<file path="src/rtl/mac_sequencer.sv">
// Sequences one inference pass: streams weight/digit ROM words into the MAC, sums each neuron's
// partial products and hands one result per neuron to the output layer. Optional ARGMAX_EN adds class tracking.
module mac_sequencer #(
  parameter int unsigned N_NEURONS = 10,
  parameter int unsigned N_WORDS   = 4,
  parameter int unsigned MAC_LAT   = 2,
  parameter int unsigned ADDR_W    = 6,
  parameter int unsigned ACC_W     = 24
) (
  input  logic              clk,
  input  logic              rst,
  input  logic              start,
  input  logic [ADDR_W-1:0] digit_base,
  output logic [ADDR_W-1:0] w_addr,
  input  logic [127:0]      w_data,
  output logic [ADDR_W-1:0] d_addr,
  input  logic [127:0]      d_data,
  output logic [127:0]      mac_a,
  output logic [127:0]      mac_b,
  input  logic [19:0]       mac_p,
  output logic [ACC_W-1:0]  result,
  output logic [7:0]        result_idx,
  output logic              result_valid,
  input  logic              result_ready,
  output logic              busy,
  output logic              done
`ifdef ARGMAX_EN
  ,
  output logic [7:0]        class_idx,
  output logic              class_valid
`endif
);

  localparam int unsigned IDX_W  = 8;
  localparam int unsigned PIPE   = MAC_LAT + 2;
  localparam int unsigned WORD_W = (N_WORDS > 1) ? $clog2(N_WORDS) : 1;

  typedef enum logic [2:0] {IDLE, FEED, DRAIN, EMIT, FIN} state_t;

  state_t              state;
  logic [IDX_W-1:0]    neuron;
  logic [WORD_W-1:0]   word;
  logic [ADDR_W-1:0]   digit_base_q;
  logic [ACC_W-1:0]    acc;
  // Bit 0: ROM data valid this cycle; bit PIPE-1: mac_p valid this cycle.
  logic [PIPE-1:0]     tag_sr;

  always_ff @(posedge clk or negedge rst) begin
    if (!rst) begin
      state        <= IDLE;
      neuron       <= '0;
      word         <= '0;
      digit_base_q <= '0;
      acc          <= '0;
      tag_sr       <= '0;
      w_addr       <= '0;
      d_addr       <= '0;
      mac_a        <= '0;
      mac_b        <= '0;
      result       <= '0;
      result_idx   <= '0;
      result_valid <= 1'b0;
      busy         <= 1'b0;
      done         <= 1'b0;
    end else begin
      done   <= 1'b0;
      tag_sr <= {tag_sr[PIPE-2:0], state == FEED};
      if (tag_sr[0]) begin
        mac_a <= w_data;
        mac_b <= d_data;
      end
      if (tag_sr[PIPE-1]) acc <= acc + ACC_W'(mac_p);

      case (state)
        IDLE: begin
          if (start) begin
            digit_base_q <= digit_base;
            neuron       <= '0;
            word         <= '0;
            w_addr       <= '0;
            d_addr       <= digit_base;
            acc          <= '0;
            busy         <= 1'b1;
            state        <= FEED;
          end
        end
        FEED: begin
          if (word == WORD_W'(N_WORDS - 1)) begin
            state <= DRAIN;
          end else begin
            word   <= word + WORD_W'(1);
            w_addr <= w_addr + ADDR_W'(1);
            d_addr <= d_addr + ADDR_W'(1);
          end
        end
        DRAIN: begin
          // Last partial product arrives with nothing behind it: fold it straight into the result.
          if (tag_sr[PIPE-1] && (tag_sr[PIPE-2:0] == '0)) begin
            result       <= acc + ACC_W'(mac_p);
            result_idx   <= neuron;
            result_valid <= 1'b1;
            state        <= EMIT;
          end
        end
        EMIT: begin
          if (result_ready) begin
            result_valid <= 1'b0;
            if (neuron == IDX_W'(N_NEURONS - 1)) begin
              done  <= 1'b1;
              busy  <= 1'b0;
              state <= FIN;
            end else begin
              neuron <= neuron + IDX_W'(1);
              word   <= '0;
              w_addr <= ADDR_W'((32'(neuron) + 32'd1) * N_WORDS);
              d_addr <= digit_base_q;
              acc    <= '0;
              state  <= FEED;
            end
          end
        end
        FIN: state <= IDLE;
        default: state <= IDLE;
      endcase
    end
  end

`ifdef ARGMAX_EN
  logic [ACC_W-1:0] max_val;

  // Strict greater-than keeps the lowest index among equal maxima.
  always_ff @(posedge clk or negedge rst) begin
    if (!rst) begin
      max_val     <= '0;
      class_idx   <= '0;
      class_valid <= 1'b0;
    end else if (state == IDLE && start) begin
      max_val     <= '0;
      class_idx   <= '0;
      class_valid <= 1'b0;
    end else if (state == EMIT && result_valid && result_ready) begin
      if (result > max_val) begin
        max_val   <= result;
        class_idx <= result_idx;
      end
      if (result_idx == IDX_W'(N_NEURONS - 1)) class_valid <= 1'b1;
    end
  end
`endif

endmodule
</file>
<file path="config.mk">
export PLATFORM = asap7
export DESIGN_NAME = mac_sequencer
export DESIGN_NICKNAME = d
export VERILOG_FILES = /design/src/rtl/mac_sequencer.sv
export SDC_FILE = /design/constraint.sdc
export NUM_CORES = 1
export LEC_CHECK = 0
export BUFFER_PORTS_ARGS = -buffer_cell BUFx2_ASAP7_75t_R
export CAP_MARGIN = 20
export CORE_ASPECT_RATIO = 0.6
export CORE_MARGIN = 1
export CORE_UTILIZATION = 43
export CORNER = BC
export DETAILED_ROUTE_END_ITERATION = 10
export HOLD_SLACK_MARGIN = 6.0
export PLACE_DENSITY = 0.72
export SYNTH_ARGS = -nofsm -noshare
export SYNTH_HDL_FRONTEND = slang
export SYNTH_SLANG_ARGS = --single-unit
</file>
<file path="constraint.sdc">
# times in ps, capacitances in fF
create_clock -name clk -period 290 [get_ports clk]
set_clock_uncertainty 15 [all_clocks]
set_input_delay 0 -clock clk [delete_from_list [all_inputs] [get_ports clk]]
set_output_delay 0 -clock clk [all_outputs]
set_load 2 [all_outputs]
</file>
==> run metrics, run 1 <==
Req. time, crit path=roughly 330 ps; Mapped Avg Cell Area=roughly 0.14 sq um; final design area excluding fillers=slightly above 400 sq um; ant diodes=0; H-tree depth=1; wire per inst=2.48 um; Worst Hold Path EP=mac_a[113]; Synth top cells by count=359 x INVx1, 350 x DFFASRHQNx1, 336 x AO21x1, 308 x AND2x2, 77 x BUFx2; ys async rst share=1.00; setup ws final=-8.68 ps; post-DP HPWL=roughly 5300 um; Worst Tran Pin Value=about 150 ps; synth unique cells=44; DRT iter0 DRCs=661; largest area contributor in the netlist=DFFASRHQNx1; DRT Pass-1 Iters=4; Data arrival, critical path=between 300 and 400 ps; drt total wl=between 10000 and 15000 um; M4 wire len=1730 um; Nets=around 4300; Die ar.=687 sq um; crit share post-route=1.03; CTS sink count=between 300 and 400; Antenna Nets Post-Route=0; CTS buffer count=18; clock slew at the register clock pins of the worst setup and hold paths=roughly 19 ps; setup violators final=7; Fin Hold WS=-38.6 ps; Yosys top cell area share=0.529; Slew headroom=0.523; fill cell count=between 2000 and 2500; Pwr Total=between 10 and 15 mW; HP Class=in2reg; Ys Warns=1; gp weighted congestion=roughly 0.59; drt drc=0; f_max=approximately 3300 MHz; DRT M2 WL=around 2800 um; Hold Path Stages=5; Via Count=around 28000; gr usage total=0.132; final max-slew violation count=0; #FFs+latches synth=350; status=finished, violations left; total leakage power=about 210 nW; Via density=around 6.7; Longest Clk Path Bufs=3; worst r2r path cells=11; grt total ovfl=0; root buf cell=BUFx8; area of the multi-input gates=96.1 sq um; pwr/cell area=29800 mW/mm^2; DIE HEIGHT=20.7 um; first-pass GRT wire length=11600 um; Synth Cell Area=about 250 sq um; failing checks=negative hold slack, negative setup slack; maximum vdd ir drop=~9600 uV; DR WL M3=between 4000 and 5000 um; max-cap viol count=0; Layout area overhead=65.1%; RSZ-0062 raised after global routing=yes; worst r2r dst=acc[16]; CTS tree=built; Most used DFF post-synth=DFFASRHQNx1; row count=between 60 and 70; I/O pin total=just under 600; vias in the first global route=20981; dpl cell area=between 300 and 400 sq um; fraction of layout cells with a size suffix above 1=0.604; CP Max Fanout=4; post-layout min period=299 ps; R2R setup slack=-9 ps; Die Wd=~33 um; largest net degree at the start of global routing=73; most area-consuming cells after synthesis=DFFASRHQNx1 53%, AO21x1 12%, AND2x2 11%; Worst Min Path Start=w_data[113]; final hold violations=200; Skew-Pair Late Insertion Delay=about 70 ps; register area share after synthesis=0.529; RR Startpoint=acc[0]; critical path class=reg2reg; Placeable Area=571 sq um; I/O Buffers=roughly 590; Starting Density=0.439; Critical Path Sink Type=flip-flop; count leader, synth=INVx1; Post-Synthesis Cells=between 1500 and 2000; storage element area=between 100 and 150 sq um; crit path launch type=flip-flop
-- critical path, stage by stage (launching register included) --
cell	delay, ps
DFFASRHQNx1	44
INVx1	11
AND2x2	19
FAx1	26
INVx1	10
AO221x1	24
AO32x2	31
AO221x2	28
AO21x2	23
NAND2x1	11
AND3x1	20
OA211x2	19
-- layer usage --
layer | global-route usage | up-vias | part of all wire
M3 | 0.269 | 3327 | 0.48
M4 | 0.0535 | 735 | 0.17
M2 | 0.283 | 14325 | 0.27
M1 | - | 9591 | -
M5 | 0.0415 | 24 | 0.079
M6 | 0.00170 | 6 | 0.0017
M7 | 0 | - | 0
-- registers in the layout, indices dropped and copies added, names as in the netlist --
name,flops
acc,24
busy,1
d_addr,6
digit_base_q,6
done,1
mac_a,128
mac_b,128
neuron,8
result,24
result_idx,8
result_valid,1
state,3
tag_sr,4
w_addr,6
word,2
-- cells by family after synthesis --
logic type | after synthesis | synth area share
buffers and inverters | 443 | 0.0880
adders and majority gates | 15 | 0.00814
other | 1 | 0.000174
xor gates and xnor gates | 51 | 0.0327
and+or+nand+nor | 474 | 0.168
DFF | 350 | 0.529
AOI/OAI and AO/OA | 446 | 0.174
-- final cells by class --
cell class                 instances  area share
tap                              171      0.0120
multi-input combinational        986       0.232
clock buffer                      26      0.0164
inverter                         360      0.0381
clock inverter                     5     0.00162
sequential                       350       0.320
timing repair buffer            1923       0.342
tie                              350      0.0370
-- report_power, final --
group	leakage [nW]	switching (mW)	internal, mW
Sequential	39.9	0.418	3.01
Clock	7.08	0.672	0.671
Combinational	167	3.61	3.94
Total	214	4.70	7.62
-- layout by cell type, fill, tap and decap left out, types with 2 or more instances in the layout --
cell            n
BUFx2        1864
INVx1         358
DFFASRHQNx1   350
TIEHIx1       350
AO21x1        336
AND2x2        308
BUFx3          49
NAND2x1        42
AND3x1         38
OA21x2         37
XNOR2x2        35
OR3x1          25
OR2x2          19
NOR2x1         17
OAI21x1        16
BUFx16f        15
XOR2x2         14
MAJx2          14
AND4x1         11
OA211x2        11
BUFx8           9
BUFx6f          9
AOI21x1         8
AO22x1          6
NAND3x1         6
OA22x2          5
INVx3           5
OR4x1           4
AO31x2          4
AO32x1          3
AOI22x1         3
AOI211x1        3
AO211x2         3
BUFx12          3
AOI221x1        2
AO221x1         2
XNOR2x1         2
OA31x2          2
-- stage by stage --
| stage | setup TNS [ps] | worst slack (ps) | util | std cells |
|---|---|---|---|---|
| 2_1_floorplan | 0 | 0.645 | - | 2129 |
| 3_3_place_gp | -15.8 | -7.23 | 0.548 | 2857 |
| 3_5_place_dp | -28.5 | -8.23 | 0.548 | 2857 |
| 4_1_cts | -28.9 | -6.42 | 0.636 | 3473 |
| 5_1_grt | -112 | -16.2 | 0.725 | 4171 |
| 6_report | -34.6 | -8.68 | 0.725 | 4171 |
-- how the worst max path moves through the flow --
stage,startpoint,endpoint,slack [ps],cells after the start
after floorplan,acc[0],acc[16],0.6,11
after global placement,acc[0],acc[16],-7,11
after detailed placement,acc[0],acc[16],-8,11
after CTS,acc[0],acc[16],-6,11
after global routing,acc[0],acc[16],-16,11
final,acc[0],acc[16],-9,11
-- what timing repair did --
item | 4_1_cts | 5_1_grt
pin swaps | 8 | 8
endpoints found under the setup margin | 12 | 13
endpoints found under the hold margin | 678 | 327
hold buffers | 580 | 697
setup buffers | 5 | 1
Note: power is estimated with default switching activity, not from simulation.
==> run 2: changes to the inputs <==
--- a/config.mk
+++ b/config.mk
@@ -11,9 +11,11 @@
 export CORE_MARGIN = 1
 export CORE_UTILIZATION = 43
 export CORNER = BC
+export CTS_CLUSTER_SIZE = 16
 export DETAILED_ROUTE_END_ITERATION = 10
 export HOLD_SLACK_MARGIN = 6.0
 export PLACE_DENSITY = 0.72
+export SETUP_SLACK_MARGIN = 20.0
 export SYNTH_ARGS = -nofsm -noshare
 export SYNTH_HDL_FRONTEND = slang
 export SYNTH_SLANG_ARGS = --single-unit
==> run metrics, run 2 (synthesized netlist as in run 1, its figures left out) <==
H-tree depth=1; first-pass GRT wire length=11400 um; Slew headroom=0.136; Worst Min Path Start=d_data[79]; I/O Buffers=around 590; DIE HEIGHT=20.7 um; Placeable Area=roughly 570 sq um; area of the multi-input gates=a little under 100 sq um; wire per inst=about 2.4 um; post-layout min period=between 200 and 300 ps; Longest Clk Path Bufs=3; Req. time, crit path=between 300 and 400 ps; vias in the first global route=around 21000; row count=68; setup ws final=-8.61 ps; pwr/cell area=about 30000 mW/mm^2; final design area excluding fillers=roughly 410 sq um; Antenna Nets Post-Route=0; maximum vdd ir drop=about 11000 uV; Fin Hold WS=-50.5 ps; Die Wd=approximately 33 um; fill cell count=about 2100; I/O pin total=about 590; Layout area overhead=65.3%; Via density=~6.6; HP Class=in2reg; Pwr Total=approximately 12 mW; max-cap viol count=0; post-DP HPWL=about 5200 um; commonest cells after routing, fill and taps aside=1856 x BUFx2, 358 x INVx1, 350 x DFFASRHQNx1, 350 x TIEHIx1, 335 x AO21x1; ant diodes=0; critical path class=reg2reg; dpl cell area=313 sq um; Starting Density=0.439; DRT Pass-1 Iters=4; RR Startpoint=acc[0]; drt drc=0; drt total wl=a little under 10000 um; final hold violations=roughly 200; gp weighted congestion=a little under 0.6; status=finished, violations left; storage element area=between 100 and 150 sq um; CP Max Fanout=4; root buf cell=BUFx8; Skew-Pair Late Insertion Delay=about 75 ps; fraction of layout cells with a size suffix above 1=0.604; crit path from=acc[0]; Nets=about 4300; Die ar.=just under 700 sq um; final max-slew violation count=0; largest net degree at the start of global routing=106; top flop regs=mac_a x128, mac_b x128; CTS buffer count=25; Worst Tran Pin Value=about 280 ps; Data arrival, critical path=approximately 340 ps; CTS tree=built; setup violators final=7; Via Count=approximately 28000; commonest non-fill, non-tap cell in the layout=BUFx2; total leakage power=215 nW; Critical Path Sink Type=flip-flop; CTS sink count=350; gr usage total=0.128; failing checks=negative hold slack, negative setup slack; DRT iter0 DRCs=631; crit path launch type=flip-flop; f_max=3350 MHz; setup TNS=-35.1 ps; crit share post-route=1.03; RSZ-0062 raised after global routing=yes; Finished Core Util=0.726; grt total ovfl=0; clock slew at the register clock pins of the worst setup and hold paths=about 11 ps
[run 2: path summary, 6_finish.rpt]
kind / cells past startpoint / endpoint / slack (ps)
max: 11 / acc[16] / -9
min: 4 / mac_b[79] / -51
max reg2reg: 11 / acc[16] / -9
min reg2reg: 1 / tag_sr[2] / 20
max in group asynchronous: 9 / mac_a[49] / 147
min in group asynchronous: 9 / acc[5] / 15
[run 2: stage by stage]
| step | setup WS, ps | std cells |
|---|---|---|
| 2_1_floorplan | 1.15 | 2129 |
| 3_3_place_gp | -3.62 | 2851 |
| 3_5_place_dp | -5.48 | 2851 |
| 4_1_cts | -18.7 | 3460 |
| 5_1_grt | -15.9 | 4159 |
| 6_report | -8.61 | 4159 |
[run 2: repair_timing]
item / CTS / global route
hold endpoints to repair: 684 / 330
setup buffers: 5 / 5
hold buffers: 577 / 694
setup endpoints to repair: 22 / 26
pin swaps: 18 / 17
[run 2: worst max-delay path: stages (launching register included)]
cell	delay, ps
DFFASRHQNx1	43
INVx1	10
AND2x2	18
FAx1	26
NAND2x1	11
MAJx2	22
AO32x2	33
AO221x2	28
AO21x2	23
NAND2x1	9
AND3x1	20
OA211x2	19
[run 2: final cells by class]
type / instances / area share
Timing Repair Buffer: 1915 / 0.342
Sequential cell: 350 / 0.320
Multi-Input combinational cell: 986 / 0.232
Inverter: 360 / 0.0381
Tie cell: 350 / 0.0369
Clock buffer: 26 / 0.0187
Tap cell: 171 / 0.0120
Clock inverter: 1 / 0.000352
[run 2: report_power, final]
group	leakage, nW	internal [mW]	total (mW)	switching, mW
logic	167	3.92	7.44	3.52
registers	39.9	3.02	3.41	0.393
clock network	7.91	0.765	1.44	0.673
[run 2: per-layer routing]
layer | routed length [um] | share of wire | vias up | track usage
M2 | 2710 | 0.27 | 14285 | 0.276
M5 | 634 | 0.064 | 10 | 0.0426
M7 | 4 | 0.00040 | - | 0
M1 | - | - | 9577 | -
M6 | 5 | 0.00051 | 2 | 0
M4 | 1550 | 0.16 | 649 | 0.0500
M3 | 4980 | 0.50 | 3043 | 0.262
==> run 3: changes to the inputs <==
--- a/config.mk
+++ b/config.mk
@@ -5,6 +5,7 @@
 export SDC_FILE = /design/constraint.sdc
 export NUM_CORES = 1
 export LEC_CHECK = 0
+export ABC_AREA = 1
 export BUFFER_PORTS_ARGS = -buffer_cell BUFx2_ASAP7_75t_R
 export CAP_MARGIN = 20
 export CORE_ASPECT_RATIO = 0.6
@@ -13,7 +14,7 @@
 export CORNER = BC
 export CTS_CLUSTER_SIZE = 16
 export DETAILED_ROUTE_END_ITERATION = 10
-export HOLD_SLACK_MARGIN = 6.0
+export HOLD_SLACK_MARGIN = 15.0
 export PLACE_DENSITY = 0.72
 export SETUP_SLACK_MARGIN = 20.0
 export SYNTH_ARGS = -nofsm -noshare
==> run metrics, run 3 <==
R2R setup slack=about 4.7 ps; crit share post-route=0.984; count leader, synth=INVx1; grt total ovfl=0; Die ar.=approximately 700 sq um; Data arrival, critical path=344 ps; Longest Clk Path Bufs=3; DRT Pass-1 Iters=5; CTS buffer count=25; CP most frequent cell=BUFx2; worst r2r dst=mac_a[52]; I/O pin total=about 590; pre-CTS WS=around 30 ps; Critical-path top delay cell=DFFASRHQNx1; Starting Density=0.438; synth unique cells=37; critical path class=reg2reg; CTS sink count=350; gp weighted congestion=0.604; Ys Warns=1; largest net degree at the start of global routing=86; max-cap viol count=0; row count=69; Slew headroom=0.410; ys async rst share=1.00; setup TNS=0 ps; vias in the first global route=around 22000; Synth top cells by count=392 x INVx1, 376 x NOR2x1, 350 x DFFASRHQNx1, 333 x AO21x1, 78 x NAND2x1; CP Max Fanout=85; maximum vdd ir drop=between 9000 and 10000 uV; Antenna Nets Post-Route=0; #FFs+latches synth=350; RR Startpoint=tag_sr[0]; Via Count=28616; Stages on worst setup path=7; drt drc=0; critical path endpoint=mac_a[52]; post-layout min period=285 ps; Mapped Avg Cell Area=0.137 sq um; Critical Path Sink Type=flip-flop; status=finished, violations left; Skew-Pair Late Insertion Delay=roughly 73 ps; pwr/cell area=~30000 mW/mm^2; final hold violations=~260; gr usage total=0.131; drt total wl=between 10000 and 15000 um; Die Wd=about 34 um; post-DP HPWL=between 5000 and 6000 um; H-tree depth=1; root buf cell=BUFx8; first-pass GRT wire length=between 10000 and 15000 um; ant diodes=0; Most used DFF post-synth=DFFASRHQNx1; final max-slew violation count=0; Post-Synthesis Cells=between 1500 and 2000; I/O Buffers=just under 600; most area-consuming cells after synthesis=DFFASRHQNx1 52%, NOR2x1 13%, AO21x1 11%; wire per inst=between 2 and 3 um; setup violators final=0; total leakage power=201 nW; commonest non-fill, non-tap cell in the layout=BUFx2; crit path from=tag_sr[0]; largest area contributor in the netlist=DFFASRHQNx1; Synth Cell Area=257 sq um; clock slew at the register clock pins of the worst setup and hold paths=around 12 ps; DIE HEIGHT=20.9 um; CTS tree=built; failing checks=negative hold slack; crit path launch type=flip-flop; Via density=6.71; Fin Hold WS=-55.9 ps; fraction of layout cells with a size suffix above 1=0.502; top flop regs=mac_a x128, mac_b x128; Req. time, crit path=around 350 ps; crit-path max cell delay=around 47 ps; Yosys top cell area share=0.517; Buf/Inv on CP=5; RSZ-0062 raised after global routing=no; CP cell instances=INVx3 -> BUFx6f -> NOR2x1 -> AO21x1 -> BUFx2 -> BUFx2 -> BUFx2; setup ws final=4.66 ps; worst r2r path cells=7; Nets=approximately 4400; commonest cells after routing, fill and taps aside=1892 x BUFx2, 391 x INVx1, 376 x NOR2x1; Placeable Area=between 500 and 600 sq um; register area share after synthesis=0.517; largest delay contributor family on the critical path=buffers and inverters; HP Class=in2reg; DRT iter0 DRCs=799; Worst Tran Pin Value=189 ps; Layout area overhead=63.9%; f_max=3500 MHz
-- run 3: changes by cell type after synthesis, moves of 16 or more --
cell,before,now
INVx1,359,392
AND2x2,308,12
AOI21x1,8,75
OA21x2,37,14
NOR2x1,17,376
OAI21x1,16,37
XNOR2x2,35,19
NAND2x1,43,78
XOR2x2,14,36
OR2x2,19,1
OR3x1,25,0
-- run 3: cells by family (layout without fill, tap and decap cells) --
logic type,after synthesis,after routing,synth area share
other,1,350,0.000170
AND/OR/NAND/NOR,506,506,0.175
XOR/XNOR,57,57,0.0357
buffers and inverters,484,2354,0.0946
flip-flops,350,350,0.517
adder cells (fa/ha/maj),1,1,0.000795
AO/OA/AOI/OAI,473,473,0.177
-- run 3: timing repair --
item	CTS	global route
setup buffers	0	2
hold buffers	594	713
endpoints found under the setup margin	0	23
endpoints found under the hold margin	688	338
-- run 3: worst register-to-register path: stages (launching register included) --
cell and delay, ps:
DFFASRHQNx1 47, INVx3 28, BUFx6f 41, NOR2x1 84
AO21x1 27, BUFx2 17, BUFx2 13, BUFx2 13
-- run 3: how the worst min path moves through the flow --
stage / from / endpoint / slack, ps / cells after the start
floorplan: rst / acc[0] / -32 / 0
finish: w_data[116] / mac_a[116] / -56 / 4
global route: w_data[58] / mac_a[58] / -57 / 4
detailed placement: rst / mac_b[70] / -12 / 1
CTS: d_data[55] / mac_b[55] / -79 / 2
global placement: rst / mac_b[70] / -11 / 1
-- run 3: where the power goes --
| part | internal, mW | switching [mW] | leakage [nW] |
|---|---|---|---|
| Combinational | 3.79 | 3.79 | 153 |
| Clock | 0.772 | 0.701 | 8.05 |
| Sequential | 3.06 | 0.837 | 40.0 |
| Total | 7.63 | 5.33 | 201 |
-- run 3: per-layer routing --
metal | vias up | global-route usage | wire length, um | part of all wire
M1 | 9740 | - | - | -
M2 | 14333 | 0.270 | 2710 | 0.25
M3 | 3646 | 0.260 | 4970 | 0.46
M4 | 851 | 0.0618 | 2130 | 0.20
M5 | 40 | 0.0520 | 874 | 0.081
M6 | 6 | 0 | 40 | 0.0037
M7 | - | 0 | 10 | 0.00093
-- run 3: final cells by class --
type / instances / area (sq um)
Fill cell: 2132 / 166
Timing Repair Buffer: 1926 / 142
Sequential cell: 350 / 133
Multi-Input combinational cell: 1037 / 99.8
Inverter: 401 / 17.8
Tie cell: 350 / 15.3
Clock buffer: 26 / 7.76
Tap cell: 173 / 5.04
Clock inverter: 1 / 0.437
-- run 3: stage by stage --
stage                     instances  power [mW]  area (sq um)   util
after floorplan                2221        7.84           272      -
after global placement         2927        9.23           317  0.540
after detailed placement       2927        9.28           317  0.540
after CTS                      3548        11.5           368  0.628
after global routing           4264        13.2           421  0.718
final                          4264        13.0           421  0.718
